[src/rtl/vx_commit_reassembler.sv]
// rtl/vx_commit_reassembler.sv - rebuilds full-warp writeback packets from NUM_LANES-wide commit beats
module vx_commit_reassembler #(
  parameter int NUM_LANES   = 4,
  parameter int NUM_THREADS = 4,
  parameter int XLEN        = 32,
  parameter int NW_BITS     = 2,
  parameter int NR_BITS     = 6,
  parameter int PC_BITS     = 32,
  parameter int UUID_WIDTH  = 1,
  parameter int PID_WIDTH   = ((NUM_THREADS / NUM_LANES) > 1) ? $clog2(NUM_THREADS / NUM_LANES) : 1
) (
  input  logic                          clk,
  input  logic                          reset_n,
  input  logic                          in_valid,
  output logic                          in_ready,
  input  logic [UUID_WIDTH-1:0]         in_uuid,
  input  logic [NW_BITS-1:0]            in_wid,
  input  logic [NUM_LANES-1:0]          in_tmask,
  input  logic [PC_BITS-1:0]            in_pc,
  input  logic [NR_BITS-1:0]            in_rd,
  input  logic                          in_wb,
  input  logic [NUM_LANES*XLEN-1:0]     in_data,
  input  logic [PID_WIDTH-1:0]          in_pid,
  input  logic                          in_sop,
  input  logic                          in_eop,
  output logic                          out_valid,
  input  logic                          out_ready,
  output logic [UUID_WIDTH-1:0]         out_uuid,
  output logic [NW_BITS-1:0]            out_wid,
  output logic [PC_BITS-1:0]            out_pc,
  output logic [NR_BITS-1:0]            out_rd,
  output logic                          out_wb,
  output logic [NUM_THREADS-1:0]        out_tmask,
  output logic [NUM_THREADS*XLEN-1:0]   out_data,
  output logic                          proto_err
);

  localparam int NUM_SLOTS = NUM_THREADS / NUM_LANES;

  localparam logic [1:0] S_IDLE  = 2'd0;
  localparam logic [1:0] S_ACCUM = 2'd1;
  localparam logic [1:0] S_FULL  = 2'd2;

  logic [1:0]                  r_state;
  logic [UUID_WIDTH-1:0]       r_uuid;
  logic [NW_BITS-1:0]          r_wid;
  logic [PC_BITS-1:0]          r_pc;
  logic [NR_BITS-1:0]          r_rd;
  logic                        r_wb;
  logic [NUM_THREADS-1:0]      r_tmask;
  logic [NUM_THREADS*XLEN-1:0] r_data;
  logic                        r_proto_err;

  logic                        w_in_fire;
  logic                        w_out_fire;
  logic                        w_accum;
  logic                        w_wb_eff;
  logic                        w_hdr_load;
  logic                        w_clear;
  logic                        w_write;
  logic                        w_err;
  logic [1:0]                  w_state_nxt;
  logic [NUM_THREADS-1:0]      w_tmask_nxt;
  logic [NUM_THREADS*XLEN-1:0] w_data_nxt;

  // The accumulator doubles as the output register: a beat may only land
  // in FULL when the held packet is being consumed in the same cycle.
  assign in_ready   = (r_state != S_FULL) | out_ready;
  assign w_in_fire  = in_valid & in_ready;
  assign w_out_fire = (r_state == S_FULL) & out_ready;
  assign w_accum    = (r_state == S_ACCUM);
  assign w_wb_eff   = in_sop ? in_wb : r_wb;

  always_comb begin
    w_state_nxt = r_state;
    w_tmask_nxt = r_tmask;
    w_data_nxt  = r_data;
    w_hdr_load  = 1'b0;
    w_clear     = 1'b0;
    w_write     = 1'b0;
    w_err       = 1'b0;

    if (w_out_fire) begin
      w_state_nxt = S_IDLE;
    end

    if (w_in_fire) begin
      if (in_sop) begin
        w_err       = w_accum;
        w_clear     = 1'b1;
        w_hdr_load  = 1'b1;
        w_write     = 1'b1;
        w_state_nxt = in_eop ? S_FULL : S_ACCUM;
      end else if (!w_accum) begin
        w_err       = 1'b1;
      end else if (in_wid != r_wid) begin
        w_err       = 1'b1;
      end else begin
        w_write     = 1'b1;
        if (in_eop) begin
          w_state_nxt = S_FULL;
        end
      end
    end

    if (w_clear) begin
      w_tmask_nxt = '0;
      w_data_nxt  = '0;
    end

    if (w_write) begin
      for (int s = 0; s < NUM_SLOTS; s++) begin
        if (in_pid == PID_WIDTH'(s)) begin
          for (int l = 0; l < NUM_LANES; l++) begin
            w_tmask_nxt[s*NUM_LANES + l] = in_tmask[l];
            w_data_nxt[(s*NUM_LANES + l)*XLEN +: XLEN] =
              (in_tmask[l] && w_wb_eff) ? in_data[l*XLEN +: XLEN] : '0;
          end
        end
      end
    end
  end

  always_ff @(posedge clk or negedge reset_n) begin
    if (!reset_n) begin
      r_state     <= S_IDLE;
      r_uuid      <= '0;
      r_wid       <= '0;
      r_pc        <= '0;
      r_rd        <= '0;
      r_wb        <= 1'b0;
      r_tmask     <= '0;
      r_data      <= '0;
      r_proto_err <= 1'b0;
    end else begin
      r_state     <= w_state_nxt;
      r_tmask     <= w_tmask_nxt;
      r_data      <= w_data_nxt;
      r_proto_err <= w_err;
      if (w_hdr_load) begin
        r_uuid <= in_uuid;
        r_wid  <= in_wid;
        r_pc   <= in_pc;
        r_rd   <= in_rd;
        r_wb   <= in_wb;
      end
    end
  end

  assign out_valid = (r_state == S_FULL);
  assign out_uuid  = r_uuid;
  assign out_wid   = r_wid;
  assign out_pc    = r_pc;
  assign out_rd    = r_rd;
  assign out_wb    = r_wb;
  assign out_tmask = r_tmask;
  assign out_data  = r_data;
  assign proto_err = r_proto_err;

endmodule
[config.mk]
export PLATFORM = ihp-sg13g2
export DESIGN_NAME = vx_commit_reassembler
export DESIGN_NICKNAME = d
export VERILOG_FILES = /design/src/rtl/vx_commit_reassembler.sv
export SDC_FILE = /design/constraint.sdc
export NUM_CORES = 1
export LEC_CHECK = 0
export ABC_AREA = 1
export BUFFER_PORTS_ARGS = -buffer_cell sg13g2_buf_2
export CAP_MARGIN = 20
export CORE_MARGIN = 35
export CORE_UTILIZATION = 40
export DETAILED_ROUTE_END_ITERATION = 16
export PLACE_DENSITY = 0.66
export SLEW_MARGIN = 10
export SYNTH_ARGS = -nofsm -noshare
export SYNTH_HDL_FRONTEND = slang
export SYNTH_SLANG_ARGS = --single-unit
[constraint.sdc]
create_clock -name clk -period 1.3 [get_ports clk]
set_input_delay 0.325 -clock clk [delete_from_list [all_inputs] [get_ports clk]]
set_output_delay 0.325 -clock clk [all_outputs]
set_load 0.01 [all_outputs]
[ihp-sg13g2_excerpts/config.mk]
# Some lines of ihp-sg13g2/config.mk
# The design's config.mk overrides what is set with ?=.
export DONT_USE_CELLS += \
sg13g2_lgcp_1 \
sg13g2_sighold \
sg13g2_slgcp_1 \
sg13g2_dfrbp_2
export CORE_MARGIN ?= 17.5
export PLACE_DENSITY ?= 0.65
export MIN_ROUTING_LAYER    ?= Metal2
export MAX_ROUTING_LAYER    ?= Metal5
[ihp-sg13g2_excerpts/tech.lef]
# Some lines of ihp-sg13g2/lef/sg13g2_tech.lef
LAYER Metal1
  TYPE ROUTING ;
  DIRECTION HORIZONTAL ;
  PITCH 0.42 ;
  WIDTH 0.16 ;
END Metal1
LAYER Metal2
  TYPE ROUTING ;
  DIRECTION VERTICAL ;
  PITCH 0.48 ;
  WIDTH 0.20 ;
END Metal2
LAYER Metal3
  TYPE ROUTING ;
  DIRECTION HORIZONTAL ;
  PITCH 0.42 ;
  WIDTH 0.20 ;
END Metal3
LAYER Metal4
  TYPE ROUTING ;
  DIRECTION VERTICAL ;
  PITCH 0.48 ;
  WIDTH 0.20 ;
END Metal4
LAYER Metal5
  TYPE ROUTING ;
  DIRECTION HORIZONTAL ;
  PITCH 0.42 ;
  WIDTH 0.20 ;
END Metal5
# Some lines of ihp-sg13g2/lef/sg13g2_stdcell.lef
SITE CoreSite
  CLASS CORE ;
  SIZE 0.48 BY 3.78 ;
END CoreSite
[ihp-sg13g2_excerpts/setRC.tcl]
# Some lines of ihp-sg13g2/setRC.tcl
# kohm/um and pF/um, for estimates until the routed wires are extracted.
set_layer_rc -layer Metal2 -resistance 2.53519E-03 -capacitance 1.69121E-04
set_layer_rc -layer Metal3 -resistance 1.54329E-03 -capacitance 1.82832E-04
set_layer_rc -layer Metal4 -resistance 6.31424E-04 -capacitance 1.66454E-04
set_layer_rc -layer Metal5 -resistance 6.84051E-04 -capacitance 8.57431E-05
set_wire_rc -signal -resistance 2.07259E-03 -capacitance 1.73072E-04
set_wire_rc -clock -resistance 2.48603E-03 -capacitance 1.44812E-04
[ihp-sg13g2_excerpts/cells.lib]
/* Parts of the Liberty data used for synthesis and timing (excerpt, values as in the source).
   Cells: for some kinds of gate, the type with the most total area after synthesis of run 1. It
   also covers part of the worst setup path after layout of run 1. Some of that path's arcs have
   their delay table, in full. The other tables are samples, cut to their first index points.
   Everything else is left out. */
/* ihp-sg13g2/lib/sg13g2_stdcell_typ_1p20V_25C.lib */
library (sg13g2_stdcell_typ_1p20V_25C) {
  delay_model : table_lookup;
  capacitive_load_unit (1,pf);
  leakage_power_unit : "1pW";
  time_unit : "1ns";
  voltage_unit : "1V";
  nom_temperature : 25;
  nom_voltage : 1.2;
  operating_conditions (sg13g2_stdcell_typ_1p20V_25C) {
    process : 1;
    temperature : 25;
    voltage : 1.2;
  }
  power_lut_template (POWER_7x7ds1) {
    variable_1 : input_transition_time;
    variable_2 : total_output_net_capacitance;
  }
  lu_table_template (TIMING_DELAY_7x7ds1) {
    variable_1 : input_net_transition;
    variable_2 : total_output_net_capacitance;
  }
  power_lut_template (passive_POWER_7x1ds1) {
    variable_1 : input_transition_time;
  }
  cell (sg13g2_buf_2) {
    area : 9.072;
    cell_leakage_power : 181.545;
    pin (X) {
      direction : "output";
      function : "A";
    }
    pin (A) {
      direction : "input";
      capacitance : 0.00261926;
    }
  }
  cell (sg13g2_dfrbpq_1) {
    area : 48.9888;
    cell_leakage_power : 510.516;
    pin (Q) {
      direction : "output";
      function : "IQ";
    }
    pin (CLK) {
      direction : "input";
      capacitance : 0.00276968;
      internal_power () {
        rise_power (passive_POWER_7x1ds1) {
          index_1 ("0.0186, 0.0966, 0.174");
          values ( \
            "0.0110468, 0.0106605, 0.0106869" \
          );
        }
      }
    }
    pin (D) {
      direction : "input";
      capacitance : 0.00141962;
    }
    pin (RESET_B) {
      direction : "input";
      capacitance : 0.00508666;
    }
    ff (IQ,IQN) {
      clear : "RESET_B'";
      clocked_on : "CLK";
      next_state : "D";
    }
  }
  cell (sg13g2_inv_4) {
    area : 10.8864;
    pin (Y) {
      direction : "output";
      function : "!(A)";
      timing () {
        related_pin : "A";
        timing_sense : negative_unate;
        timing_type : combinational;
        cell_fall (TIMING_DELAY_7x7ds1) {
          index_1 ("0.0186, 0.0966, 0.174, 0.3294, 0.6408, 1.263, 2.5074");
          index_2 ("0.001, 0.0936, 0.156, 0.2592, 0.432, 0.72, 1.2");
          values ( \
            "0.0162646, 0.0721143, 0.106943, 0.164463, 0.260761, 0.421334, 0.688736", \
            "0.0319803, 0.117677, 0.155566, 0.214491, 0.310953, 0.471342, 0.73874", \
            "0.0399339, 0.151627, 0.196367, 0.260684, 0.359729, 0.520436, 0.787565", \
            "0.0498548, 0.202455, 0.260076, 0.338028, 0.4494, 0.616963, 0.884761", \
            "0.0632911, 0.277363, 0.355427, 0.458509, 0.59727, 0.791468, 1.07765", \
            "0.0809626, 0.381209, 0.492814, 0.63427, 0.822692, 1.06998, 1.41155", \
            "0.10351, 0.516585, 0.67809, 0.883321, 1.14304, 1.48649, 1.93155" \
          );
        }
      }
    }
    pin (A) {
      direction : "input";
      capacitance : 0.0112211;
    }
  }
  cell (sg13g2_nand2_1) {
    area : 7.2576;
    cell_leakage_power : 81.2456;
    pin (Y) {
      direction : "output";
      function : "!(A*B)";
    }
    pin (A) {
      direction : "input";
      capacitance : 0.00288593;
    }
    pin (B) {
      direction : "input";
      capacitance : 0.00297812;
    }
  }
  cell (sg13g2_nor2_2) {
    area : 10.8864;
    pin (Y) {
      direction : "output";
      function : "!(A+B)";
      timing () {
        related_pin : "B";
        timing_sense : negative_unate;
        timing_type : combinational;
        cell_rise (TIMING_DELAY_7x7ds1) {
          index_1 ("0.0186, 0.0966, 0.174, 0.3294, 0.6408, 1.263, 2.5074");
          index_2 ("0.001, 0.0234, 0.039, 0.0648, 0.108, 0.18, 0.3");
          values ( \
            "0.0310609, 0.0993172, 0.144975, 0.219761, 0.344584, 0.552478, 0.899323", \
            "0.0515849, 0.133242, 0.179925, 0.255235, 0.380412, 0.588677, 0.935714", \
            "0.062146, 0.161613, 0.212425, 0.289809, 0.415365, 0.623506, 0.970105", \
            "0.0767924, 0.204997, 0.266687, 0.354271, 0.486423, 0.696637, 1.04305", \
            "0.0960221, 0.26652, 0.346924, 0.456857, 0.612191, 0.839146, 1.19266", \
            "0.121341, 0.34647, 0.454533, 0.599503, 0.797765, 1.07213, 1.46405", \
            "0.153764, 0.45101, 0.594452, 0.790402, 1.05603, 1.41106, 1.90204" \
          );
        }
      }
    }
    pin (A) {
      direction : "input";
      capacitance : 0.00580332;
    }
    pin (B) {
      direction : "input";
      capacitance : 0.00560432;
    }
  }
  cell (sg13g2_nor2b_1) {
    area : 9.072;
    cell_leakage_power : 130.258;
    pin (Y) {
      direction : "output";
      function : "!(A+!B_N)";
      internal_power () {
        related_pin : "B_N";
        rise_power (POWER_7x7ds1) {
          index_1 ("0.0186, 0.0966, 0.174");
          index_2 ("0.001, 0.0234");
          values ( \
            "0.00436584, 0.0045332", \
            "0.00426615, 0.00448037", \
            "0.00423278, 0.00442954" \
          );
        }
      }
    }
    pin (A) {
      direction : "input";
      capacitance : 0.00292348;
    }
    pin (B_N) {
      direction : "input";
      capacitance : 0.00226593;
    }
  }
}
## Yosys cells after proc, flatten, opt, wreduce, memory -nomap -nowiden

Index checks and enable logic that the tools add are counted.

| operators by class | value |
|---|---|
| bitwise logic cells | 3 |
| muxes and demuxes | 28 |
| reductions and logical operators | 4 |
| equality and inequality tests | 4 |

Operators with widths:

| cell | count |
|---|---|
| 2-to-1 mux 128 bit | 3 |
| 2-to-1 mux 32 bit | 4 |
| 2-to-1 mux 2 bit | 7 |
| 2-to-1 mux 4 bit | 3 |
| 2-to-1 mux 1 bit | 11 |
| logical AND 1 bit | 4 |
| AND 1 bit | 2 |
| == test 2 x 1 -> 1 bit, second input constant | 1 |
| == test 2 bit, second input constant | 1 |
| inequality test 2 bit | 1 |
| inequality test 2 bit, second input constant | 1 |
| OR 1 bit | 1 |

| word-level totals | value |
|---|---|
| logic and storage cells | 48 |
| bits in registers | 177 |

## Longest topological paths before layout

Gate-level depths: netlist of run 1.

| depth | value |
|---|---|
| word-level depth | 8 |
| gate-level depth with buffers | 12 |
| mapped depth without buffers | 8 |

## Worst setup path before layout of run 1

OpenSTA, ideal clock, no wires.

| timing | value |
|---|---|
| path type | input -> register |
| start point | in out_ready |
| end point | reg r_data[50] (netlist: out_data[50]) |
| path buffers | 4 |
| setup time | 0.119 ns |
| stages | 10 |
| data arrival time | 1.006 ns |
| setup slack | 0.174 ns |
| required time | 1.181 ns |
| path through | nand2b_2 > nand2_2 > nor2_2 > buf_8 > nand2_2 > buf_8 > buf_16 > buf_16 > nand2_2 > nand2_1 |

| between the ends | value |
|---|---|
| longest elaborated chain between the ends | 6 |
| elaborated cells between the ends (all ways) | 7 |
| classes of those cells | mux (5); bitwise (2) |

RTL lines:

| element | line | text |
|---|---|---|
| start: declaration | 27 | `input logic out_ready,` |
| OR 1 bit * | 68 | `assign in_ready = (r_state != S_FULL) \| out_ready;` |
| AND 1 bit * | 69 | `assign w_in_fire = in_valid & in_ready;` |
| 2-to-1 mux 1 bit | 87 | `if (w_in_fire) begin` |
| 2-to-1 mux 128 bit | 106 | `if (w_clear) begin` |
| 2-to-1 mux 128 bit | 113 | `if (in_pid == PID_WIDTH'(s)) begin` |
| 2-to-1 mux 128 bit * | 111 | `if (w_write) begin` |
| net w_data_nxt[50] | 64 | `logic [NUM_THREADS*XLEN-1:0] w_data_nxt;` |
| end signal: assignment | 138 | `r_data <= w_data_nxt;` |
| end: declaration | 51 | `logic [NUM_THREADS*XLEN-1:0] r_data;` |

The timed path passes the listed nets; every way through them passes the cells marked *.
A chain may end at the register's enable or synchronous reset.

## Worst setup path in the final report of run 1

| timing | value |
|---|---|
| start point | reg r_state[1] |
| end point | out in_ready |

| between the ends | value |
|---|---|
| longest elaborated chain between the ends | 2 |

RTL lines:

| element | line | text |
|---|---|---|
| start: declaration | 44 | `logic [1:0] r_state;` |
| start signal: assignment | 136 | `r_state <= w_state_nxt;` |
| inequality test 2 bit | 68 |  |
| OR 1 bit | 68 |  |
| end: declaration | 15 | `output logic in_ready,` |

No other way between the ends.

## Cells and area after synthesis of run 1, for the excerpt's cell types

Cells by type:

| cell | count | area (um^2) |
|---|---|---|
| dfrbpq_1 | 177 | 8671.0 |
| nor2b_1 | 261 | 2367.8 |
| nand2_1 | 231 | 1676.5 |
| buf_2 | 52 | 471.7 |
| nor2_2 | 3 | 32.7 |
| inv_4 | 1 | 10.9 |
| types not in the excerpt (15) | 346 | 3599.7 |
| total | 1071 | 16830.3 |

## Cell delays on the worst setup path of the routed design of run 1

Loads are pin plus wire capacitance. Wire resistance can move a delay away from a plain table lookup.

| start of the path | value |
|---|---|
| path type | register -> output |
| clock arrival at the launching flip-flop | 0.3670 ns |

Arc by arc:

| cell | timing arc | edges | wire delay to the input (ns) | input slew (ns) | fanout | output load (pF) | arc delay (ns) | output arrival (ns) |
|---|---|---|---|---|---|---|---|---|
| dfrbpq_1 | CLK to Q | rise to rise | 0.0000 | 0.0274 | 2 | 0.0164 | 0.2052 | 0.5722 |
| inv_4 | A to Y | rise to fall | 0.0001 | 0.0744 | 3 | 0.0124 | 0.0370 | 0.6094 |
| nor2_2 | B to Y | fall to rise | 0.0000 | 0.0243 | 2 | 0.0123 | 0.0673 | 0.6767 |
| nand2b_2 | B to Y | rise to fall | 0.0001 | 0.0677 | 2 | 0.0101 | 0.0634 | 0.7402 |
| buf_2 | A to X | fall to fall | 0.0001 | 0.0491 | 1 | 0.0238 | 0.1058 | 0.8461 |

| end of the path | value |
|---|---|
| data arrival time | 0.8466 ns |
| required time | 0.9750 ns |
| setup slack | 0.1284 ns |

==> impl_results.md, run 1 <==
* Global-route wire length before repair at 71.3 mm
* Clock buffers created by TritonCTS at 49
* Max IR drop VDD at 15.4 mV
* Deepest clock path buffer count at 3
* Tapcell Cnt at 0
* Clock Latency Late Sink at 0.38 ns
* CTS tree: done
* Share of the clock period used by the worst path at 90.1%
* Signed area change from the synthesized netlist to the final layout at 39.2%
* Static Leak at 1.28 µW
* Worst Setup Slack, final at 0.128 ns
* Proportion of netlist area held by the largest area contributor at 51.5%
* Min Tclk post-route at 1.17 ns
* Global route total overflow at 0
* Max Clk Rate at 854 MHz
* Violations in the final reports: max-fanout violations
* Final number of setup-violating endpoints at 0
* Share of synthesized area occupied by flip-flops and latches at 51.5%
* Routed wirelength normalized by instance count at 30.4 µm
* Chip Height at 275 µm
* Synthesized cell area at 16,800 µm²
* DRC violations left at 0
* GRT Overall Usage at 8.40%
* DRT Pass-1 Iters at 4
* Post-CTS resize count at 0
* Setup skew after layout at 0.0176 ns
* Startpoint type of the worst setup path: flip-flop
* # IOs at 358
* Final Wtd Congestion at 0.617
* Dominant cell by count in the synthesized netlist: nor2b_1
* Biggest area contributors in the synthesized netlist: dfrbpq_1 52%, nor2b_1 14%, nand2_1 10%
* Max Fanout on Critical Path at 3
* Vias at 8,602
* Arrival time of the worst setup path at 0.85 ns
* Final TNS setup at 0 ns
* Hold_buf cts at 0
* Pins over their fanout limit at 1
* Pin count of the biggest net entering global routing at 17
* Layout net count at 1,788
* Worst-path clk slew at 0.03 ns
* Leading area contributor after synthesis: dfrbpq_1
* Count of buffers added by post-CTS timing repair for setup at 0
* Setup repair after global routing missed its margin: false
* Row count at 53
* Placed wire-length estimate at 41.6 mm
* Vias per Instance at 5.31
* Worst min path class: primary input to flip-flop
* Number of global-route vias before repair at 9,159
* Dpl ws at -0.0852 ns
* Avg Inst Size Synth at 15.7 µm²
* Crit Path Class: flip-flop to output port
* Most used flip-flop cell after synthesis: dfrbpq_1
* CTS root buffer: buf_8
* Critical Path End Type: output port
* Max-cap check violation count at 0
* Count of buffers inserted at the top-level ports at 357
* Power per Cell Area at 670 nW/µm²
* CTS H-tree lvls at 5
* Number of synthesized register bits at 177
* Core area at 41,100 µm²
* Max-slew headroom at 90.2%
* Synth cell count leaders: 261 x nor2b_1, 231 x nand2_1, 177 x dfrbpq_1
* Worst slew pin tran at 0.245 ns
* Synthesized netlist net count at 1,252
* Final-report max-slew violation count at 0
* DIE AREA at 75,700 µm²
* CTS Sinks at 177
* Required time of the critical path at 0.98 ns
* Outcome: complete, but fails checks
* Post-Syn Instances at 1,071
* Share of layout cells above drive strength 1 at 38.8%
* Post-detailed-route count of antenna-violating nets at 0
* Number of antenna violations at the first check in global routing at 0
* DRT iter0 DRCs at 347
* Final Routed Wirelength at 49.3 mm
* Initial standard-cell utilization of the core at 41.0%
* Yosys synthesis warning count at 1
* Die width at 275 µm
* N_diodes at 0
* Post-synthesis cell type count at 21
* Hold violation total from the final report at 0
==> layout by cell type (no fill, tap or decap), drive strengths merged <==
cell type / n
a22oi: 1
nor2: 4
inv: 61
a21o: 1
buf: 616
nand3: 134
o21ai: 44
nor2b: 261
nand2: 317
a21oi: 1
nand2b: 1
dfrbpq: 177
xnor2: 2
==> final timing paths <==
path                                        from                       to  slack, ns  depth (start not counted)
setup / recovery            r_state[1]$_DFF_PN0_                 in_ready       0.13                          4
setup reg to reg            r_state[1]$_DFF_PN0_   out_data[62]$_DFF_PN0_       0.14                         10
hold / removal                         in_pc[25]   out_pc[25]$_DFFE_PN0P_       0.11                          3
hold reg to reg            out_rd[2]$_DFFE_PN0P_    out_rd[2]$_DFFE_PN0P_       0.30                          2
max in group asynchronous                reset_n  out_data[102]$_DFF_PN0_       0.46                          5
min in group asynchronous                reset_n   out_data[18]$_DFF_PN0_       0.24                          1
==> flip-flops by register name, indices dropped and copies added, names as in the netlist <==
| name | cells |
|---|---|
| out_data | 128 |
| out_pc | 32 |
| out_rd | 6 |
| out_tmask | 4 |
| out_wid | 2 |
| r_state | 2 |
| out_uuid | 1 |
| out_wb | 1 |
| proto_err | 1 |
==> cell families after synthesis <==
| logic type | synth area share (%) |
|---|---|
| AO/OA/AOI/OAI | 2.57 |
| buffers and inverters | 8.60 |
| AND/OR/NAND/NOR | 37.1 |
| flip-flops | 51.5 |
| XOR/XNOR | 0.172 |
==> area by class of cell <==
cell class	instances	area [µm²]
inverter	46	258
timing repair buffer	567	6200
clock buffer	49	1500
multi-input combinational	766	6720
sequential	177	8670
fill	2274	17600
clock inverter	15	81.6
==> through the flow <==
step / std cells / total power [µW] / hold WS (ns) / util [%] / area, µm²
6_report: 1620 / 15700 / 0.113 / 57.1 / 23400
3_5_place_dp: 1556 / 10300 / 0.291 / 53.2 / 21800
3_3_place_gp: 1555 / 10200 / 0.287 / 53.2 / 21800
5_1_grt: 1620 / 16300 / 0.0346 / 57.1 / 23400
2_1_floorplan: 1071 / 9050 / 0.301 / - / 16800
4_1_cts: 1620 / 15800 / 0.0859 / 57.0 / 23400
==> where the power goes <==
group | total (µW) | internal [µW] | switching (µW)
clock | 5510 | 3690 | 1820
combinational | 2140 | 1110 | 1040
sequential | 8050 | 7910 | 135
total | 15700 | 12700 | 2990
==> critical path, stage by stage (launching register included) <==
cell and delay [ns]:
dfrbpq_1 0.21, inv_4 0.04, nor2_2 0.07, nand2b_2 0.06
buf_2 0.11
==> per-layer routing <==
layer	wire length, µm	GRT usage [%]	vias up
Metal5	0	0	-
Metal4	589	0	0
Metal3	22500	13.9	85
Metal2	26100	20.2	3947
Metal1	-	-	4570
Power figures use the tool's default switching activity.
==> run 2, diff against run 1 <==
--- a/config.mk
+++ b/config.mk
@@ -10,6 +10,7 @@
 export CAP_MARGIN = 20
 export CORE_MARGIN = 35
 export CORE_UTILIZATION = 40
+export CTS_BUF_LIST = sg13g2_buf_8
 export DETAILED_ROUTE_END_ITERATION = 16
 export PLACE_DENSITY = 0.66
 export SLEW_MARGIN = 10
==> run 2 against run 1 <==
Against the previous run:
- the run still ends with max-fanout violations unresolved
- final cell count increased by 0.12%
- maximum frequency decreased by 1.4%
- setup slack got worse by 0.016 ns
- cell area decreased by 1.4%
- wire length increased by 0.48%
- sequential cell count unchanged
- hold slack improved by 0.068 ns
- sequential power about the same
- die area unchanged
- global-route usage about the same
- register-to-register slack got worse by 0.03 ns
- largest power group unchanged
==> impl_results.md, run 2 (synthesis gave the netlist of run 1 again) <==
* Outcome: complete, but fails checks
* Violations in the final reports: max-fanout violations
* # IOs at 358 (unchanged)
* Routed wirelength normalized by instance count at 30.5 µm (+0.36%)
* DRC violations left at 0 (unchanged)
* Total power at 14,700 µW (-6.5%)
* Global routing's busiest layer: Metal2
* Worst min path class: primary input to flip-flop
* Share of total power in the clock network at 30.5% (-4.6 points)
* Number of antenna violations at the first check in global routing at 0 (unchanged)
* Pins over their fanout limit at 1 (unchanged)
* Storage cell area at 8670 µm² (unchanged)
* Fillcell total at 2,315 (+1.8%)
* Final TNS setup at 0 ns (unchanged)
* Final Routed Wirelength at 49.5 mm (+0.48%)
* Placed wire-length estimate at 41.6 mm (unchanged)
* Crit Path Class: flip-flop to flip-flop
* Number of global-route vias before repair at 9,185 (+0.28%)
* Final Wtd Congestion at 0.617 (unchanged)
* Required time of the critical path at 1.49 ns (+0.51 ns)
* Min Tclk post-route at 1.19 ns (+0.0161 ns)
* Hold violation total from the final report at 0 (unchanged)
* Signed area change from the synthesized netlist to the final layout at 37.3%
* Number of flip-flops under the largest register name at 128 (unchanged)
* CTS tree: done
* N_diodes at 0 (unchanged)
* Worst slew pin tran at 0.248 ns (+0.00238 ns)
* Metal2 track demand over resource at 20.3% (+0.089 points)
* Max Fanout on Critical Path at 8 (+5)
* CTS H-tree lvls at 5 (unchanged)
* Max IR drop VDD at 18.8 mV (+22%)
* CTS root buffer: buf_8
* Net switching component of the power at 2860 µW (-4.5%)
* Power per Cell Area at 635 nW/µm² (-5.2%)
* Global Route Metal3 Usage at 14.0% (+0.040 points)
* Initial standard-cell utilization of the core at 41.0% (unchanged)
* Share of the clock period used by the worst path at 91.4% (+1.2 points)
* Arrival time of the worst setup path at 1.38 ns (+0.53 ns)
* Share of layout cells above drive strength 1 at 38.8% (-0.048 points)
* Core area at 41,100 µm² (unchanged)
* Sequential share of power at 54.8% (+3.5 points)
* Static Leak at 1.28 µW (+0.54%)
* Worst-path clk slew at 0.03 ns (about the same)
* Final-report max-slew violation count at 0 (unchanged)
* Global-route wire length before repair at 71.5 mm (+0.31%)
* Startpoint type of the worst setup path: flip-flop
* Clock buffers created by TritonCTS at 49 (unchanged)
* Count of buffers inserted at the top-level ports at 357 (unchanged)
* Instance count after placement with tap cells included at 1,556 (unchanged)
* Hold_ws at 0.180 ns (+0.0677 ns)
* Deepest clock path buffer count at 3 (unchanged)
* CTS Sinks at 177 (unchanged)
* Layout net count at 1,790 (+0.11%)
* DRT Pass-1 Iters at 5 (+1)
* Pin count of the biggest net entering global routing at 17 (unchanged)
* Number of standard cells in the layout, taps in and fillers out at 1,622 (+0.12%)
* Hold_buf cts at 0 (unchanged)
* Multi-input gate area in the final layout at 6720 µm² (unchanged)
* Max-slew headroom at 90.1% (-0.095 points)
* Critical Path End Type: flip-flop
* Comb power frac at 14.7% (+1.1 points)
* Vias per Instance at 5.34 (+0.58%)
* DIE AREA at 75,700 µm² (unchanged)
* GRT Overall Usage at 8.43% (+0.031 points)
* Clock Latency Late Sink at 0.31 ns (-0.07 ns)
* Leading cell type in the layout, fill and taps excluded: buf_2
* Max Clk Rate at 842 MHz (-1.4%)
* Setup repair after global routing missed its margin: true
* Most used cells in the layout excluding fill and tap cells: 388 x buf_2, 261 x nor2b_1, 230 x nand2_1
* Max-cap check violation count at 0 (unchanged)
* Post-detailed-route count of antenna-violating nets at 0 (unchanged)
* Row count at 53 (unchanged)
* Switch share at 19.5% (+0.41 points)
* Vias at 8,663 (+0.71%)
* Metal4 Use GR at 0% (unchanged)
* Chip Height at 275 µm (unchanged)
* Die width at 275 µm (unchanged)
* DRT iter0 DRCs at 325 (-6.3%)
* Final number of setup-violating endpoints at 0 (unchanged)
* Setup skew after layout at 0.00943 ns (-0.00821 ns)
* Global route total overflow at 0 (unchanged)
* Tapcell Cnt at 0 (unchanged)
* Cell-internal power at 11,800 µW (-7.0%)
==> run 2: changes by cell type in the layout (fill, tap and decap cells not counted), sizes merged <==
cell | before | now
buf | 616 | 618
==> run 2: timing repair <==
action / 4_1_cts / 5_1_grt
setup endpoints to repair: 0 / 66
gates resized for setup: 0 / 3
setup buffers: 0 / 2
==> run 2: cell type report <==
class | instances | share of cell area, %
clock buffers | 49 | 5.00
clock inverters | 15 | 0.353
inverters | 46 | 1.12
multi-input cells | 766 | 29.1
flip-flops and latches | 177 | 37.5
repair buffers | 569 | 26.9
==> run 2: worst max-delay path, stage by stage, from the launching register on <==
cell,delay [ns]
dfrbpq_2,0.20
xnor2_1,0.12
nand3_1,0.13
nand2_2,0.09
nand2_2,0.08
buf_1,0.10
buf_8,0.09
buf_8,0.09
buf_8,0.09
nand2_2,0.03
nand2_1,0.04
==> run 2: through the flow <==
stage | utilization [%] | area [µm²] | setup WS (ns)
finish | 56.3 | 23100 | 0.112
global route | 56.3 | 23100 | -0.00389
CTS | 56.2 | 23100 | 0.0791
detailed placement | 53.2 | 21800 | -0.0852
global placement | 53.2 | 21800 | -0.0644
floorplan | - | 16800 | 0.174
==> run 2: power groups by stage <==
| stage | logic, µW | registers [µW] | clock network (µW) |
|---|---|---|---|
| final | 2150 | 8050 | 4470 |
| after global routing | 2350 | 8080 | 4770 |
| after CTS | 2170 | 8050 | 4540 |
| after detailed placement | 2160 | 8110 | 0 |
| after global placement | 2140 | 8100 | 0 |
| after floorplan | 877 | 8180 | 0 |
==> run 2: per-layer routing <==
metal / vias up / routed length, µm
Metal1: 4574 / -
Metal2: 3993 / 26100
Metal3: 96 / 22600
Metal4: 0 / 807
Metal5: - / 0
==> run 2: worst paths after layout <==
check,from,end,slack (ns),cells past startpoint
setup / recovery,out_wid[1]$_DFFE_PN0P_,out_data[100]$_DFF_PN0_,0.11,10
hold / removal,in_pc[0],out_pc[0]$_DFFE_PN0P_,0.18,3
setup reg to reg,out_wid[1]$_DFFE_PN0P_,out_data[100]$_DFF_PN0_,0.11,10
hold reg to reg,out_rd[2]$_DFFE_PN0P_,out_rd[2]$_DFFE_PN0P_,0.30,2
max in group asynchronous,reset_n,out_data[80]$_DFF_PN0_,0.39,5
min in group asynchronous,reset_n,out_data[18]$_DFF_PN0_,0.32,1
